$ cat src/rtl/mmio_wb_arbiter.sv
// Two-master round-robin WISHBONE arbiter for the MMIO slave port, with a
// per-access watchdog that answers a hung strobe with a one-cycle error ack.
module mmio_wb_arbiter #(
  parameter int unsigned       ADDR_W   = 21,
  parameter int unsigned       DATA_W   = 32,
  parameter int unsigned       TIMEOUT  = 255,
  parameter logic [DATA_W-1:0] ERR_DATA = DATA_W'(32'hDEAD_BEEF)
) (
  input  logic              clk,
  input  logic              rst_n,
  input  logic              m0_cyc,
  input  logic              m0_stb,
  input  logic              m0_we,
  input  logic [ADDR_W-1:0] m0_addr,
  input  logic [DATA_W-1:0] m0_dat_w,
  output logic [DATA_W-1:0] m0_dat_r,
  output logic              m0_ack,
  input  logic              m1_cyc,
  input  logic              m1_stb,
  input  logic              m1_we,
  input  logic [ADDR_W-1:0] m1_addr,
  input  logic [DATA_W-1:0] m1_dat_w,
  output logic [DATA_W-1:0] m1_dat_r,
  output logic              m1_ack,
  output logic              s_cyc,
  output logic              s_stb,
  output logic              s_we,
  output logic [ADDR_W-1:0] s_addr,
  output logic [DATA_W-1:0] s_dat_w,
  input  logic [DATA_W-1:0] s_dat_r,
  input  logic              s_ack,
  output logic [1:0]        grant,
  output logic              err_flag,
  output logic              err_master,
  input  logic              err_clr
);

  localparam int unsigned      CNT_W    = $clog2(TIMEOUT);
  localparam logic [CNT_W-1:0] CNT_LAST = CNT_W'(TIMEOUT - 1);

  typedef enum logic [1:0] {IDLE, GNT0, GNT1, TOUT} state_e;

  state_e           state_q, state_d;
  logic             last_q, last_d;
  logic             tout_mst_q, tout_mst_d;
  logic [CNT_W-1:0] cnt_q, cnt_d;
  logic             err_flag_q, err_flag_d;
  logic             err_master_q, err_master_d;

  // cur is the master that owns the port, or the one owed an error ack in TOUT.
  logic              cur;
  logic              cur_cyc, cur_stb, cur_we, oth_cyc;
  logic [ADDR_W-1:0] cur_addr;
  logic [DATA_W-1:0] cur_dat_w;
  logic              ack_int;
  logic [DATA_W-1:0] dat_r_int;

  function automatic state_e gnt_of(input logic m);
    return m ? GNT1 : GNT0;
  endfunction

  assign cur       = (state_q == TOUT) ? tout_mst_q : (state_q == GNT1);
  assign cur_cyc   = cur ? m1_cyc   : m0_cyc;
  assign cur_stb   = cur ? m1_stb   : m0_stb;
  assign cur_we    = cur ? m1_we    : m0_we;
  assign cur_addr  = cur ? m1_addr  : m0_addr;
  assign cur_dat_w = cur ? m1_dat_w : m0_dat_w;
  assign oth_cyc   = cur ? m0_cyc   : m1_cyc;

  always_comb begin
    // NOTE: every signal written here gets a default first, so no path can infer a latch.
    state_d      = state_q;
    last_d       = last_q;
    tout_mst_d   = tout_mst_q;
    cnt_d        = '0;
    err_flag_d   = err_flag_q & ~err_clr;
    err_master_d = err_master_q;
    grant        = 2'b00;
    s_cyc        = 1'b0;
    s_stb        = 1'b0;
    s_we         = 1'b0;
    s_addr       = '0;
    s_dat_w      = '0;
    ack_int      = 1'b0;
    dat_r_int    = '0;

    unique case (state_q)
      IDLE: begin
        if (m0_cyc && (!m1_cyc || last_q)) state_d = GNT0;
        else if (m1_cyc)                   state_d = GNT1;
      end
      GNT0, GNT1: begin
        grant     = cur ? 2'b10 : 2'b01;
        s_cyc     = cur_cyc;
        s_stb     = cur_stb;
        s_we      = cur_we;
        s_addr    = cur_addr;
        s_dat_w   = cur_dat_w;
        ack_int   = s_ack;
        dat_r_int = s_dat_r;
        if (!cur_cyc) begin
          state_d = oth_cyc ? gnt_of(!cur) : IDLE;
        end else if (cur_stb && !s_ack) begin
          if (cnt_q == CNT_LAST) begin
            state_d      = TOUT;
            tout_mst_d   = cur;
            err_flag_d   = 1'b1;
            err_master_d = cur;
          end else begin
            cnt_d = cnt_q + 1'b1;
          end
        end
      end
      TOUT: begin
        // Bus is withdrawn from the slave; a late s_ack here is ignored.
        grant        = cur ? 2'b10 : 2'b01;
        ack_int      = 1'b1;
        dat_r_int    = ERR_DATA;
        err_flag_d   = 1'b1;
        err_master_d = cur;
        if (cur_cyc)      state_d = gnt_of(cur);
        else if (oth_cyc) state_d = gnt_of(!cur);
        else              state_d = IDLE;
      end
      default: state_d = IDLE;
    endcase

    if (state_d == GNT0)      last_d = 1'b0;
    else if (state_d == GNT1) last_d = 1'b1;
  end

  // NOTE: sequential state uses non-blocking assignments so every flop sees pre-edge values.
  always_ff @(posedge clk or negedge rst_n) begin
    if (!rst_n) begin
      state_q      <= IDLE;
      last_q       <= 1'b1;
      tout_mst_q   <= 1'b0;
      cnt_q        <= '0;
      err_flag_q   <= 1'b0;
      err_master_q <= 1'b0;
    end else begin
      state_q      <= state_d;
      last_q       <= last_d;
      tout_mst_q   <= tout_mst_d;
      cnt_q        <= cnt_d;
      err_flag_q   <= err_flag_d;
      err_master_q <= err_master_d;
    end
  end

  assign m0_ack     = ack_int & ~cur;
  assign m1_ack     = ack_int &  cur;
  assign m0_dat_r   = cur ? '0 : dat_r_int;
  assign m1_dat_r   = cur ? dat_r_int : '0;
  assign err_flag   = err_flag_q;
  assign err_master = err_master_q;

endmodule

$ cat config.mk
export PLATFORM = asap7
export DESIGN_NAME = mmio_wb_arbiter
export DESIGN_NICKNAME = d
export VERILOG_FILES = /design/src/rtl/mmio_wb_arbiter.sv
export SDC_FILE = /design/constraint.sdc
export NUM_CORES = 1
export LEC_CHECK = 0
export BUFFER_PORTS_ARGS = -buffer_cell BUFx2_ASAP7_75t_R
export CAP_MARGIN = 10
export CORE_ASPECT_RATIO = 0.9
export CORE_MARGIN = 2
export CORE_UTILIZATION = 41
export CORNER = BC
export CTS_BUF_LIST = BUFx8_ASAP7_75t_R
export DETAILED_ROUTE_END_ITERATION = 16
export PLACE_DENSITY = 0.95
export SLEW_MARGIN = 40
export SYNTH_ARGS = -nofsm -noshare
export SYNTH_HDL_FRONTEND = slang
export SYNTH_SLANG_ARGS = --single-unit
$ cat constraint.sdc
# times in ps, capacitances in fF
create_clock -name clk -period 415 [get_ports clk]
set_clock_uncertainty 10 [all_clocks]
set_input_delay 62.25 -clock clk [delete_from_list [all_inputs] [get_ports clk]]
set_output_delay 62.25 -clock clk [all_outputs]
set_load 1 [all_outputs]
; After elaboration in Yosys (flattened, before gate mapping)
; Cells that the tools add are included.
[totals]
regBits = 14
inputBits = 148
out_inout_bits = 126
[op_classes]
add_sub_neg = 1
n_eq_ne = 9
n_mux = 41
n_bitwise = 5
n_reduce_logical = 12
[op_table]
columns = op, count
row1 = 32-bit two-way mux, 4
row2 = 32-bit one-hot mux with 2 select lines, 1
row3 = 21-bit two-way mux, 2
row4 = 8-bit two-way mux, 4
row5 = 2-bit two-way mux, 10
row6 = 1-bit two-way mux, 16
row7 = 8-bit by 1-bit adder with 8-bit output (second input constant), 1
row8 = 8-bit equality test (second input constant), 1
row9 = 4-bit AND reduction, 2
row10 = 2-bit equality test (second input constant), 3
row11 = 2-bit inequality test (second input constant), 3
row12 = 1-bit one-hot mux with 2 select lines, 3
row13 = 2-bit one-hot mux with 3 select lines, 1
row14 = 2-bit by 1-bit equality test with 1-bit output (second input constant), 2
row15 = 2-bit nonzero test, 2
row16 = 1-bit AND, 3
row17 = 3-bit OR reduction, 1
row18 = 1-bit logical AND, 2
row19 = 1-bit zero test, 2
row20 = 2-bit zero test, 1
row21 = 1-bit NOT, 2
row22 = 2-bit OR reduction, 1
row23 = 1-bit logical OR, 1

; Logic depth before layout (Yosys ltp)
; Gate-level depths: netlist (run 1).
[depth]
depth_word = 10
depth_mapped = 6

; Worst setup path after synthesis (run 1)
; Ideal clock, no wire load.
[synth_path]
path_type = reg-to-output
startpoint = register state_q[0]
endpoint = output port m1_dat_r[10]
t_arrival_ps = 147.4
setup_slack_ps = 195.4
stages_incl_launch_ff = 6
path_buffers = 3
path_cell_list = DFFASRHQNx1 > BUFx3 > OR2x2 > BUFx2 > BUFx2 > AOI21x1
[synth_between]
elab_chain_len = 4
elab_cells_between_ends = 7
cone_classes = eq/ne: 3 / mux: 3 / reduce/logical: 1
[synth_rtl]
columns = item, line_no
row1 = from (decl), 43  ; state_e state_q, state_d;
row2 = from (signal assigned), 142  ; state_q <= state_d;
row3 = 2-bit equality test / 2-bit by 1-bit equality test with 1-bit output (equally long branches), "62, 87"
row4 = 2-bit OR reduction, 87  ; unique case (state_q)
row5 = 32-bit one-hot mux with 2 select lines, 87
row6 = 32-bit two-way mux *, 154  ; assign m1_dat_r = cur ? dat_r_int : '0;
row7 = to (decl), 23  ; output logic [DATA_W-1:0] m1_dat_r,
; Mark *: on every way between the ends. The rest lies on a longest branch, timed or not.

; Final worst setup path (run 1)
[layout_path]
startpoint = register state_q[0]
endpoint = output port s_stb
[layout_between]
elab_chain_len = 4
elab_cells_between_ends = 7
cone_classes = eq/ne: 3 / mux: 3 / reduce/logical: 1
[layout_rtl]
columns = item, line_no
row1 = "2-bit equality test, on equally long branches", "62, 87"
row2 = 1-bit two-way mux, 62  ; assign cur = (state_q == TOUT) ? tout_mst_q : (state_q == GNT1);
row3 = 1-bit two-way mux, 64  ; assign cur_stb = cur ? m1_stb : m0_stb;
row4 = 1-bit two-way mux *, 87
row5 = to (decl), 26  ; output logic s_stb,
; Marked as above.

==> results of run 1 <==
## through the flow
stage | utilization [%] | hold WS, ps | setup WS [ps]
final | 70.4 | 24.0 | 77.9
after global routing | 70.4 | 24.6 | 69.6
after CTS | 70.4 | 24.5 | 84.1
after detailed placement | 69.7 | 37.3 | 120
after global placement | 69.7 | 36.8 | 123
after floorplan | - | 26.5 | 195
## report_power, final
part	internal, mW	switching [mW]	total (mW)
Combinational	0.108	0.106	0.214
Sequential	0.0366	0.00492	0.0415
Clock	0.0327	0.0170	0.0497
Total	0.177	0.128	0.305
## critical path, cell delays in order (launching register included)
cell,delay [ps]
DFFASRHQNx1,81
INVx2,31
AND2x2,56
AO22x2,39
BUFx2,15
## placed cells by master, fill, tap and decap left out
master and instances:
OR3x2 1, DFFASRHQNx1 14, INVx1 11, AND2x2 7, NOR2x1 1, AND4x2 1
OR3x4 1, OR2x2 3, OR3x1 2, TIEHIx1 14, AO21x2 1, INVx2 3
OA211x2 2, NAND2x1 58, OAI21x1 1, OR5x1 2, BUFx3 4, AO22x1 54
BUFx8 3, BUFx2 273, AO221x1 1, AOI21x1 52, OA21x2 3, OR4x1 4
AOI211x1 1, AO22x2 1, XOR2x2 2, AND3x1 22, AO21x1 6, OR4x2 1
## logic make-up after synthesis
group                     after synthesis  synth area share (%)
and+or+nand+nor                       103                  28.0
xor gates and xnor gates                2                 0.972
DFF                                    14                  16.1
AOI/OAI and AO/OA                     122                  45.1
other                                   1                 0.133
buffers and inverters                  48                  9.67
## registers in the layout, indices dropped and copies added (netlist names)
signal      cells
tout_mst_q      1
state_q         2
cnt_q           8
err_master      1
err_flag        1
last_q          1
## metal layers
layer	global-route usage, %	up-vias	wire (um)
M4	8.11	173	304
M3	24.0	450	772
M6	0.329	2	5
M7	0.282	-	4
M1	-	1551	-
M2	18.8	2125	450
M5	7.38	4	221
## worst max path at each step
stage	startpoint	endpoint	slack, ps	cells after the start
after CTS	state_q[0]$_DFF_PN0_	s_stb	84	4
after global routing	state_q[0]$_DFF_PN0_	s_stb	70	4
after floorplan	state_q[0]$_DFF_PN0_	m1_dat_r[10]	195	5
after global placement	state_q[0]$_DFF_PN0_	s_stb	123	4
after detailed placement	state_q[0]$_DFF_PN0_	s_stb	120	4
final	state_q[0]$_DFF_PN0_	s_stb	78	4
## cell type report
class	instances	share of cell area (%)
inverter	14	1.22
multi-input combinational	227	45.7
tap	60	3.27
clock buffer	3	0.980
timing repair buffer	277	37.8
tie	14	1.14
sequential	14	9.91
==> results.txt, run 1 <==
Starting Density: 43.4%
Sink Count: 14
Fill cell total of the finished layout: 423
Relative slew slack: 42.1%
Hold Vio Cnt, Final: 0
DIE HEIGHT: 12.5 um
Clk Latency, worst-skew pair: 33 ps
Sequential element share of the synthesized area: 16.1%
DRC Markers: 0
Post-synthesis async set-or-reset flop share: 100%
TritonCTS buffer count: 3
Dpl cells: 606
Crit path arrival time: 265 ps
Critical Path RT: 343 ps
Power Dens Cells: 5690 mW/mm^2
Cts hold-fix bufs: 0
Clock tree from TritonCTS: done
Cells after synthesis: 290
HP Class: in -> async
Multi-input gate area: 24.5 um^2
Fin cells: 609
Layout Area Growth over Synthesis: 62.3%
Leading area contributor after synthesis: AO22x1
Cell with the most instances after synthesis: NAND2x1
Worst Path Max Fanout: 56
Synthesis Warnings: 1
Yosys top cell area share: 21.5%
Gpl congestion: 0.614
Most frequent cells after synthesis: NAND2x1 (58), AO22x1 (54), AOI21x1 (52)
Achievable clock frequency: 2970 MHz
Slew Limit Fails: 0
Mean Syn Cell Area: 0.114 um^2
# rows: 30
Worst r2r path cells: 5
Tcrit/Tclk final: 81.2%
DRT iter0 DRCs: 143
Remaining global-route overflow: 0
Area post-placement: 53.0 um^2
Tot GR Track Use: 11.9%
Cells taking the most area after synthesis: AO22x1 (21%), AOI21x1 (18%), DFFASRHQNx1 (16%)
Least-Margin Pin Slew: 185 ps
Fin nets: 699
TritonRoute pass-1 iters: 3
Via count: 4305
Clock root buffer master: BUFx8
Pleak: 28.2 nW
Final setup vio count: 0
Routed Antenna Nets: 0
Antenna fix cells: 0
Max-cap violations: 0
Register area: 5.31 um^2
Global-route wire length before repair: 2460 um
Wire length per cell: 2.89 um
Clock transition at the registers of the reported paths: 9 ps
Share of cells above drive strength 1: 55.7%
R2R Path End: cnt_q[2]$_DFF_PN0_
Core Area: 76.1 um^2
Synth Flop Type: DFFASRHQNx1
Yosys reg bits: 14
FF-to-FF Start: state_q[0]$_DFF_PN0_
Kind of critical path: reg -> out
Final Power: 0.305 mW
Synthesized area: 33.0 um^2
H-tree lvl count: 1
Status: finished, final reports clean
Worst-case vdd ir drop: 2130 uV
Worst Setup Start Kind: flop
Routed vias/inst: 7.07
Die Span X: 13.5 um
Clk buf depth: 2
Post-CTS resize count: 0
Tmin final: 337 ps
Largest net degree at the start of global routing: 64
Die area: 168 um^2
Postcts setup bufs: 0
Detailed placement HPWL: 1550 um
Critical Path Sink Type: output pin
Unrepaired setup endpoints after global routing: no
R2r setup slk: 121 ps
Unique masters post-synth: 29
Post-Route WL: 1760 um
Port Buffers: 273
Vias in the first global route: 4007
Ports: 274
Total negative slack: 0 ps
Final Cell Area: 53.6 um^2
No activity file was read; power rests on OpenSTA's default activity.
==> inputs of run 2 (changes only) <==
ABC_AREA = 1   (was unset)
CORE_UTILIZATION = 36   (was 41)
PLACE_DENSITY = 0.87   (was 0.95)
clock period = 310 ps   (was 415 ps; I/O delays follow)
==> results.txt, run 2 <==
Delay-heaviest family, CP: compound AO/OA/AOI/OAI gates (was flip-flops)
Most frequent cells in the layout: BUFx2 (273), OA21x2 (135), NOR2x1 (70) (was BUFx2 (273), NAND2x1 (58), AO22x1 (54))
Pleak: 34.1 nW (was 28.2 nW)
Achievable clock frequency: 3410 MHz
Crit-path max cell delay: 60 ps (was 81 ps)
Routed Antenna Nets: 0 (unchanged)
Most used cell, CP: OA21x2
Via count: 4507 (was 4305)
Core Area: 96.7 um^2 (was 76.1 um^2)
Clk Latency, worst-skew pair: 33 ps (about the same)
Clk buf depth: 2 (unchanged)
Tcrit/Tclk final: 94.6%
Clock tree from TritonCTS: done (unchanged)
Layout Area Growth over Synthesis: 60.5% (was 62.3%)
# rows: 34 (was 30)
Power Dens Cells: 27700 mW/mm^2 (was 5690 mW/mm^2)
Max-cap violations: 0 (unchanged)
Routed vias/inst: 6.40 (was 7.07)
Buf/Inv on CP: 3 (was 2)
Register area: 5.31 um^2 (unchanged)
Status: finished, final reports clean (unchanged)
Final setup vio count: 0 (unchanged)
Min Hold Slack: 7.98 ps (was 24.0 ps)
Tmin final: 293 ps
DIE HEIGHT: 13.6 um (was 12.5 um)
Clock transition at the registers of the reported paths: 10 ps (was 9 ps)
Crit path arrival time: 237 ps (was 265 ps)
Kind of critical path: reg -> out (unchanged)
Gpl congestion: 0.578 (was 0.614)
Slew Limit Fails: 0 (unchanged)
Die Span X: 14.6 um (was 13.5 um)
HP Class: in -> async (unchanged)
Post-CTS resize count: 0 (unchanged)
Fin nets: 785 (was 699)
Total negative slack: 0 ps (unchanged)
CP max stage cell: DFFASRHQNx1 (unchanged)
Share of cells above drive strength 1: 68.2% (was 55.7%)
Worst r2r path cells: 8 (was 5)
Largest register FFs: 8 (unchanged)
Fin worst setup slack: 16.7 ps (was 77.9 ps)
Sink Count: 14 (unchanged)
Synthesized area: 36.6 um^2 (was 33.0 um^2)
H-tree lvl count: 1 (unchanged)
TritonCTS buffer count: 3 (unchanged)
Synth Flop Type: DFFASRHQNx1 (unchanged)
Mean Syn Cell Area: 0.100 um^2 (was 0.114 um^2)
TritonRoute pass-1 iters: 2 (was 3)
Fill cell total of the finished layout: 512 (was 423)
DRT iter0 DRCs: 78 (was 143)
Antenna fix cells: 0 (unchanged)
Worst-path cell chain: INVx1 -> AOI21x1 -> BUFx6f -> OA21x2 -> OA21x2 -> BUFx2 (was INVx2 -> AND2x2 -> AO22x2 -> BUFx2)
Least-Margin Pin Slew: 82.1 ps (was 185 ps)
Most common cell after layout, fill and taps aside: BUFx2 (unchanged)
Top Registers: cnt_q: 8 flops, state_q: 2 flops (unchanged)
Remaining global-route overflow: 0 (unchanged)
R2r setup slk: 61 ps (was 121 ps)
Global-route wire length before repair: 2410 um (was 2460 um)
Multi-input gate area: 26.9 um^2 (was 24.5 um^2)
Detailed placement HPWL: 1520 um (was 1550 um)
Worst Path Max Fanout: 57 (was 56)
Port Buffers: 273 (unchanged)
Synthesis Warnings: 1 (unchanged)
Post-synthesis async set-or-reset flop share: 100% (unchanged)
Cells after synthesis: 365 (was 290)
Post-Route WL: 1720 um (was 1760 um)
Unique masters post-synth: 21 (was 29)
Critical Path Sink Type: output pin (unchanged)
Worst-case vdd ir drop: 9670 uV (was 2130 uV)
Crit. path cell count: 6 (was 4)
Yosys top cell area share: 37.7% (was 21.5%)
Yosys reg bits: 14 (unchanged)
Vias in the first global route: 4107 (was 4007)
Ports: 274 (unchanged)
Tot GR Track Use: 9.62% (was 11.9%)
Cells taking the most area after synthesis: OA21x2 (38%), NOR2x1 (17%), DFFASRHQNx1 (15%) (was AO22x1 (21%), AOI21x1 (18%), DFFASRHQNx1 (16%))
Starting Density: 37.8% (was 43.4%)
DRC Markers: 0 (unchanged)
Cell with the most instances after synthesis: OA21x2 (was NAND2x1)
DP Worst Slack: 45.7 ps (was 120 ps)
Clock root buffer master: BUFx8 (unchanged)
Sequential element share of the synthesized area: 14.5% (was 16.1%)
Largest net degree at the start of global routing: 58 (was 64)
Worst Setup Start Kind: flop (unchanged)
Unrepaired setup endpoints after global routing: no (unchanged)
Relative slew slack: 74.3% (was 42.1%)
Most frequent cells after synthesis: OA21x2 (135), NOR2x1 (70), INVx1 (42) (was NAND2x1 (58), AO22x1 (54), AOI21x1 (52))
Hold Vio Cnt, Final: 0 (unchanged)
Leading area contributor after synthesis: OA21x2 (was AO22x1)
Biggest register: cnt_q (unchanged)
Wire length per cell: 2.44 um (was 2.89 um)
Critical Path RT: 254 ps (was 343 ps)
Die area: 198 um^2 (was 168 um^2)
## run 2: changes by cell type in the layout (fill, tap and decap cells not counted), moves of 4 or more
cell     before  now
BUFx3         4    9
AOI21x1      52    8
INVx1        11   42
BUFx6f        0    4
OAI21x1       1    8
AO21x1        6    2
OA21x2        3  135
AO22x1       54    0
NAND2x1      58   18
NOR2x1        1   70
## run 2: worst paths after layout
kind                                            from                 end
worst max-delay path            state_q[0]$_DFF_PN0_           s_addr[8]
max in group asynchronous                      rst_n  last_q$_DFFE_PN1P_
worst min register to register    err_flag$_DFF_PN0_  err_flag$_DFF_PN0_
worst max register to register  state_q[0]$_DFF_PN0_  cnt_q[7]$_DFF_PN0_
min in group clk                             err_clr  err_flag$_DFF_PN0_
worst min-delay path                           rst_n  cnt_q[6]$_DFF_PN0_
## run 2: cells by family (layout without fill, tap and decap cells)
logic type	count (synthesis)	count (layout)	synth area share, %
AOI/OAI and AO/OA	153	153	43.2
xor gates and xnor gates	1	1	0.438
buffers and inverters	75	333	11.8
DFF	14	14	14.5
other	1	14	0.120
and+or+nand+nor	121	121	29.9
## run 2: what timing repair did
| item | 4_1_cts | 5_1_grt |
|---|---|---|
| setup endpoints to repair | 0 | 13 |
| hold buffers | 0 | 0 |
| setup buffers | 0 | 5 |
## run 2: layout make-up
class                      instances  area share [%]
multi-input combinational        275            45.9
sequential                        14            9.04
inverter                          43            3.28
clock buffer                       4            1.19
timing repair buffer             286            36.2
tap                               68            3.38
tie                               14            1.04
## run 2: report_power, final
| part | switching, mW | internal [mW] | total [mW] |
|---|---|---|---|
| registers | 0.0122 | 0.0676 | 0.0797 |
| clock network | 0.0246 | 0.0581 | 0.0828 |
| logic | 0.669 | 0.795 | 1.46 |
| total | 0.706 | 0.920 | 1.63 |
## run 2: worst register-to-register path, stage delays in order (launching register included)
cell         delay, ps
DFFASRHQNx1         60
INVx1               21
AOI21x1             18
BUFx6f              25
NAND2x1             21
AOI21x1             19
NAND2x2             12
NOR2x1              24
AND3x1              25
## run 2: through the flow
| step | power (mW) | util [%] | area, um^2 | instances |
|---|---|---|---|---|
| after floorplan | 1.10 | - | 37.1 | 378 |
| after global placement | 1.53 | 59.6 | 57.6 | 695 |
| after detailed placement | 1.54 | 59.6 | 57.6 | 695 |
| after CTS | 1.62 | 60.3 | 58.3 | 699 |
| after global routing | 1.70 | 60.8 | 58.7 | 704 |
| final | 1.63 | 60.8 | 58.7 | 704 |
## run 2: per-layer routing
metal	part of all wire, %	GRT usage [%]	routed length [um]	up-vias
M7	0	0	0	-
M6	0	0	0	0
M5	15	7.40	251	0
M4	16	6.13	269	187
M3	42	18.4	722	398
M2	28	15.9	474	2195
M1	-	-	-	1727
==> inputs of run 3 (changes only) <==
REMOVE_ABC_BUFFERS = 1   (was unset)
==> results.txt, run 3 (synthesis results as in run 2) <==
Status: finished, final reports clean (unchanged)
Critical Path RT: 254 ps (about the same)
Sequential share of power: 5.0% (was 4.9%)
Vias in the first global route: 4247 (was 4107)
Top Registers: cnt_q: 8 flops, state_q: 2 flops (unchanged)
DRT iter0 DRCs: 115 (was 78)
Power Dens Cells: 27800 mW/mm^2 (was 27700 mW/mm^2)
Die area: 198 um^2 (unchanged)
Net Switching: 0.716 mW (was 0.706 mW)
Pint: 0.918 mW (was 0.920 mW)
Clock transition at the registers of the reported paths: 9 ps (was 10 ps)
Biggest register: cnt_q (unchanged)
Pleak: 34.1 nW (about the same)
Post-Route WL: 1780 um (was 1720 um)
DRC Markers: 0 (unchanged)
Remaining global-route overflow: 0 (unchanged)
Unrepaired setup endpoints after global routing: no (unchanged)
TritonRoute pass-1 iters: 3 (was 2)
Tcrit/Tclk final: 94.9% (was 94.6%)
Slew Limit Fails: 0 (unchanged)
Multi-input gate area: 26.9 um^2 (unchanged)
R2R Path End: cnt_q[5]$_DFF_PN0_ (was cnt_q[7]$_DFF_PN0_)
HP Class: in -> async (unchanged)
Worst-case vdd ir drop: 8700 uV (was 9670 uV)
Routed Antenna Nets: 0 (unchanged)
Fin worst setup slack: 15.8 ps (was 16.7 ps)
TritonCTS buffer count: 3 (unchanged)
Clk buf depth: 2 (unchanged)
Register area: 5.31 um^2 (unchanged)
Gpl congestion: 0.587 (was 0.578)
Net Sw Frac: 43.8% (was 43.4%)
FF-to-FF Start: state_q[1]$_DFF_PN0_ (was state_q[0]$_DFF_PN0_)
Clock root buffer master: BUFx8 (unchanged)
Die Span X: 14.6 um (unchanged)
Relative slew slack: 74.2% (was 74.3%)
Crit path arrival time: 238 ps (was 237 ps)
Kind of critical path: reg -> out (unchanged)
Critical path origin: state_q[0]$_DFF_PN0_ (unchanged)
DIE HEIGHT: 13.6 um (unchanged)
Tmin final: 294 ps (was 293 ps)
DP Worst Slack: 33.1 ps (was 45.7 ps)
Clk Latency, worst-skew pair: 33 ps (about the same)
R2r setup slk: 60 ps (was 61 ps)
Achievable clock frequency: 3400 MHz (was 3410 MHz)
Worst Path Max Fanout: 18 (was 57)
Global-route wire length before repair: 2500 um (was 2410 um)
Crit path capture: s_dat_w[26] (was s_addr[8])
Worst r2r path cells: 8 (unchanged)
Largest register FFs: 8 (unchanged)
Wire length per cell: 2.53 um (was 2.44 um)
Total negative slack: 0 ps (unchanged)
Layout Area Growth over Synthesis: 60.5% (unchanged)
Core Area: 96.7 um^2 (unchanged)
Clock network fraction of total power: 4.9% (was 5.1%)
Worst Setup Start Kind: flop (unchanged)
Most frequent cells in the layout: BUFx2 (273), OA21x2 (135), NOR2x1 (70) (unchanged)
H-tree lvl count: 1 (unchanged)
Final setup vio count: 0 (unchanged)
Least-Margin Pin Slew: 82.5 ps (was 82.1 ps)
Clock tree from TritonCTS: done (unchanged)
Largest net degree at the start of global routing: 52 (was 58)
Share of cells above drive strength 1: 68.2% (unchanged)
Post-CTS resize count: 0 (unchanged)
Port Buffers: 273 (unchanged)
Fill cell total of the finished layout: 544 (was 512)
Fin nets: 785 (unchanged)
Starting Density: 37.8% (unchanged)
Comb pwr share: 90.1% (was 90.0%)
Critical Path Sink Type: output pin (unchanged)
Most common cell after layout, fill and taps aside: BUFx2 (unchanged)
Antenna fix cells: 0 (unchanged)
Max-cap violations: 0 (unchanged)
Detailed placement HPWL: 1590 um (was 1520 um)
Routed vias/inst: 6.49 (was 6.40)
Ports: 274 (unchanged)
Tot GR Track Use: 10.1% (was 9.62%)
# rows: 34 (unchanged)
Via count: 4567 (was 4507)
Sink Count: 14 (unchanged)
Hold Vio Cnt, Final: 0 (unchanged)
[run 3: cell counts in the layout (fill, tap and decap cells not counted)]
Identical to the previous run, type by type.
[run 3: repair_timing]
item / in CTS / in global routing
hold buffers: 0 / 0
setup buffers: 0 / 3
setup endpoints to repair: 0 / 46
[run 3: worst max-delay path, cell delays in order, from the launching register on]
cell	delay, ps
DFFASRHQNx1	47
BUFx3	25
XOR2x2	43
BUFx3	30
OA21x2	20
OA21x2	16
BUFx2	15
[run 3: worst min-delay path by stage]
stage | startpoint | endpoint
6_report | rst_n | cnt_q[6]$_DFF_PN0_
4_1_cts | rst_n | cnt_q[6]$_DFF_PN0_
3_5_place_dp | err_flag$_DFF_PN0_ | err_flag$_DFF_PN0_
2_1_floorplan | rst_n | last_q$_DFFE_PN1P_
3_3_place_gp | err_flag$_DFF_PN0_ | err_flag$_DFF_PN0_
5_1_grt | rst_n | cnt_q[6]$_DFF_PN0_
[run 3: through the flow]
| stage | hold WS, ps | cells | total power, mW | instance area, um^2 | utilization (%) |
|---|---|---|---|---|---|
| after floorplan | 10.7 | 346 | 1.07 | 34.8 | - |
| after global placement | 36.8 | 697 | 1.54 | 57.8 | 59.8 |
| after detailed placement | 37.3 | 697 | 1.56 | 57.8 | 59.8 |
| after CTS | 8.70 | 701 | 1.64 | 58.5 | 60.5 |
| after global routing | 8.92 | 704 | 1.70 | 58.7 | 60.8 |
| final | 8.06 | 704 | 1.63 | 58.7 | 60.8 |
[run 3: power groups by stage]
| stage | Sequential, mW | Clock [mW] | Combinational [mW] |
|---|---|---|---|
| 6_report | 0.0809 | 0.0808 | 1.47 |
| 5_1_grt | 0.0816 | 0.0839 | 1.53 |
| 4_1_cts | 0.0843 | 0.0821 | 1.47 |
| 3_5_place_dp | 0.0853 | 0 | 1.47 |
| 3_3_place_gp | 0.0847 | 0 | 1.45 |
| 2_1_floorplan | 0.0926 | 0 | 0.978 |
[run 3: routing by layer]
| layer | GRT usage, % | up-vias | wire length (um) |
|---|---|---|---|
| M3 | 19.3 | 423 | 762 |
| M7 | 0 | - | 0 |
| M6 | 0.185 | 4 | 3 |
| M5 | 7.36 | 2 | 234 |
| M2 | 17.3 | 2218 | 482 |
| M4 | 5.97 | 193 | 299 |
| M1 | - | 1727 | - |
[run 3: area by class of cell]
class	count	area share [%]
multi-input combinational	275	45.9
timing repair buffer	286	36.2
sequential	14	9.04
tap	68	3.38
inverter	43	3.28
clock buffer	4	1.19
tie	14	1.04
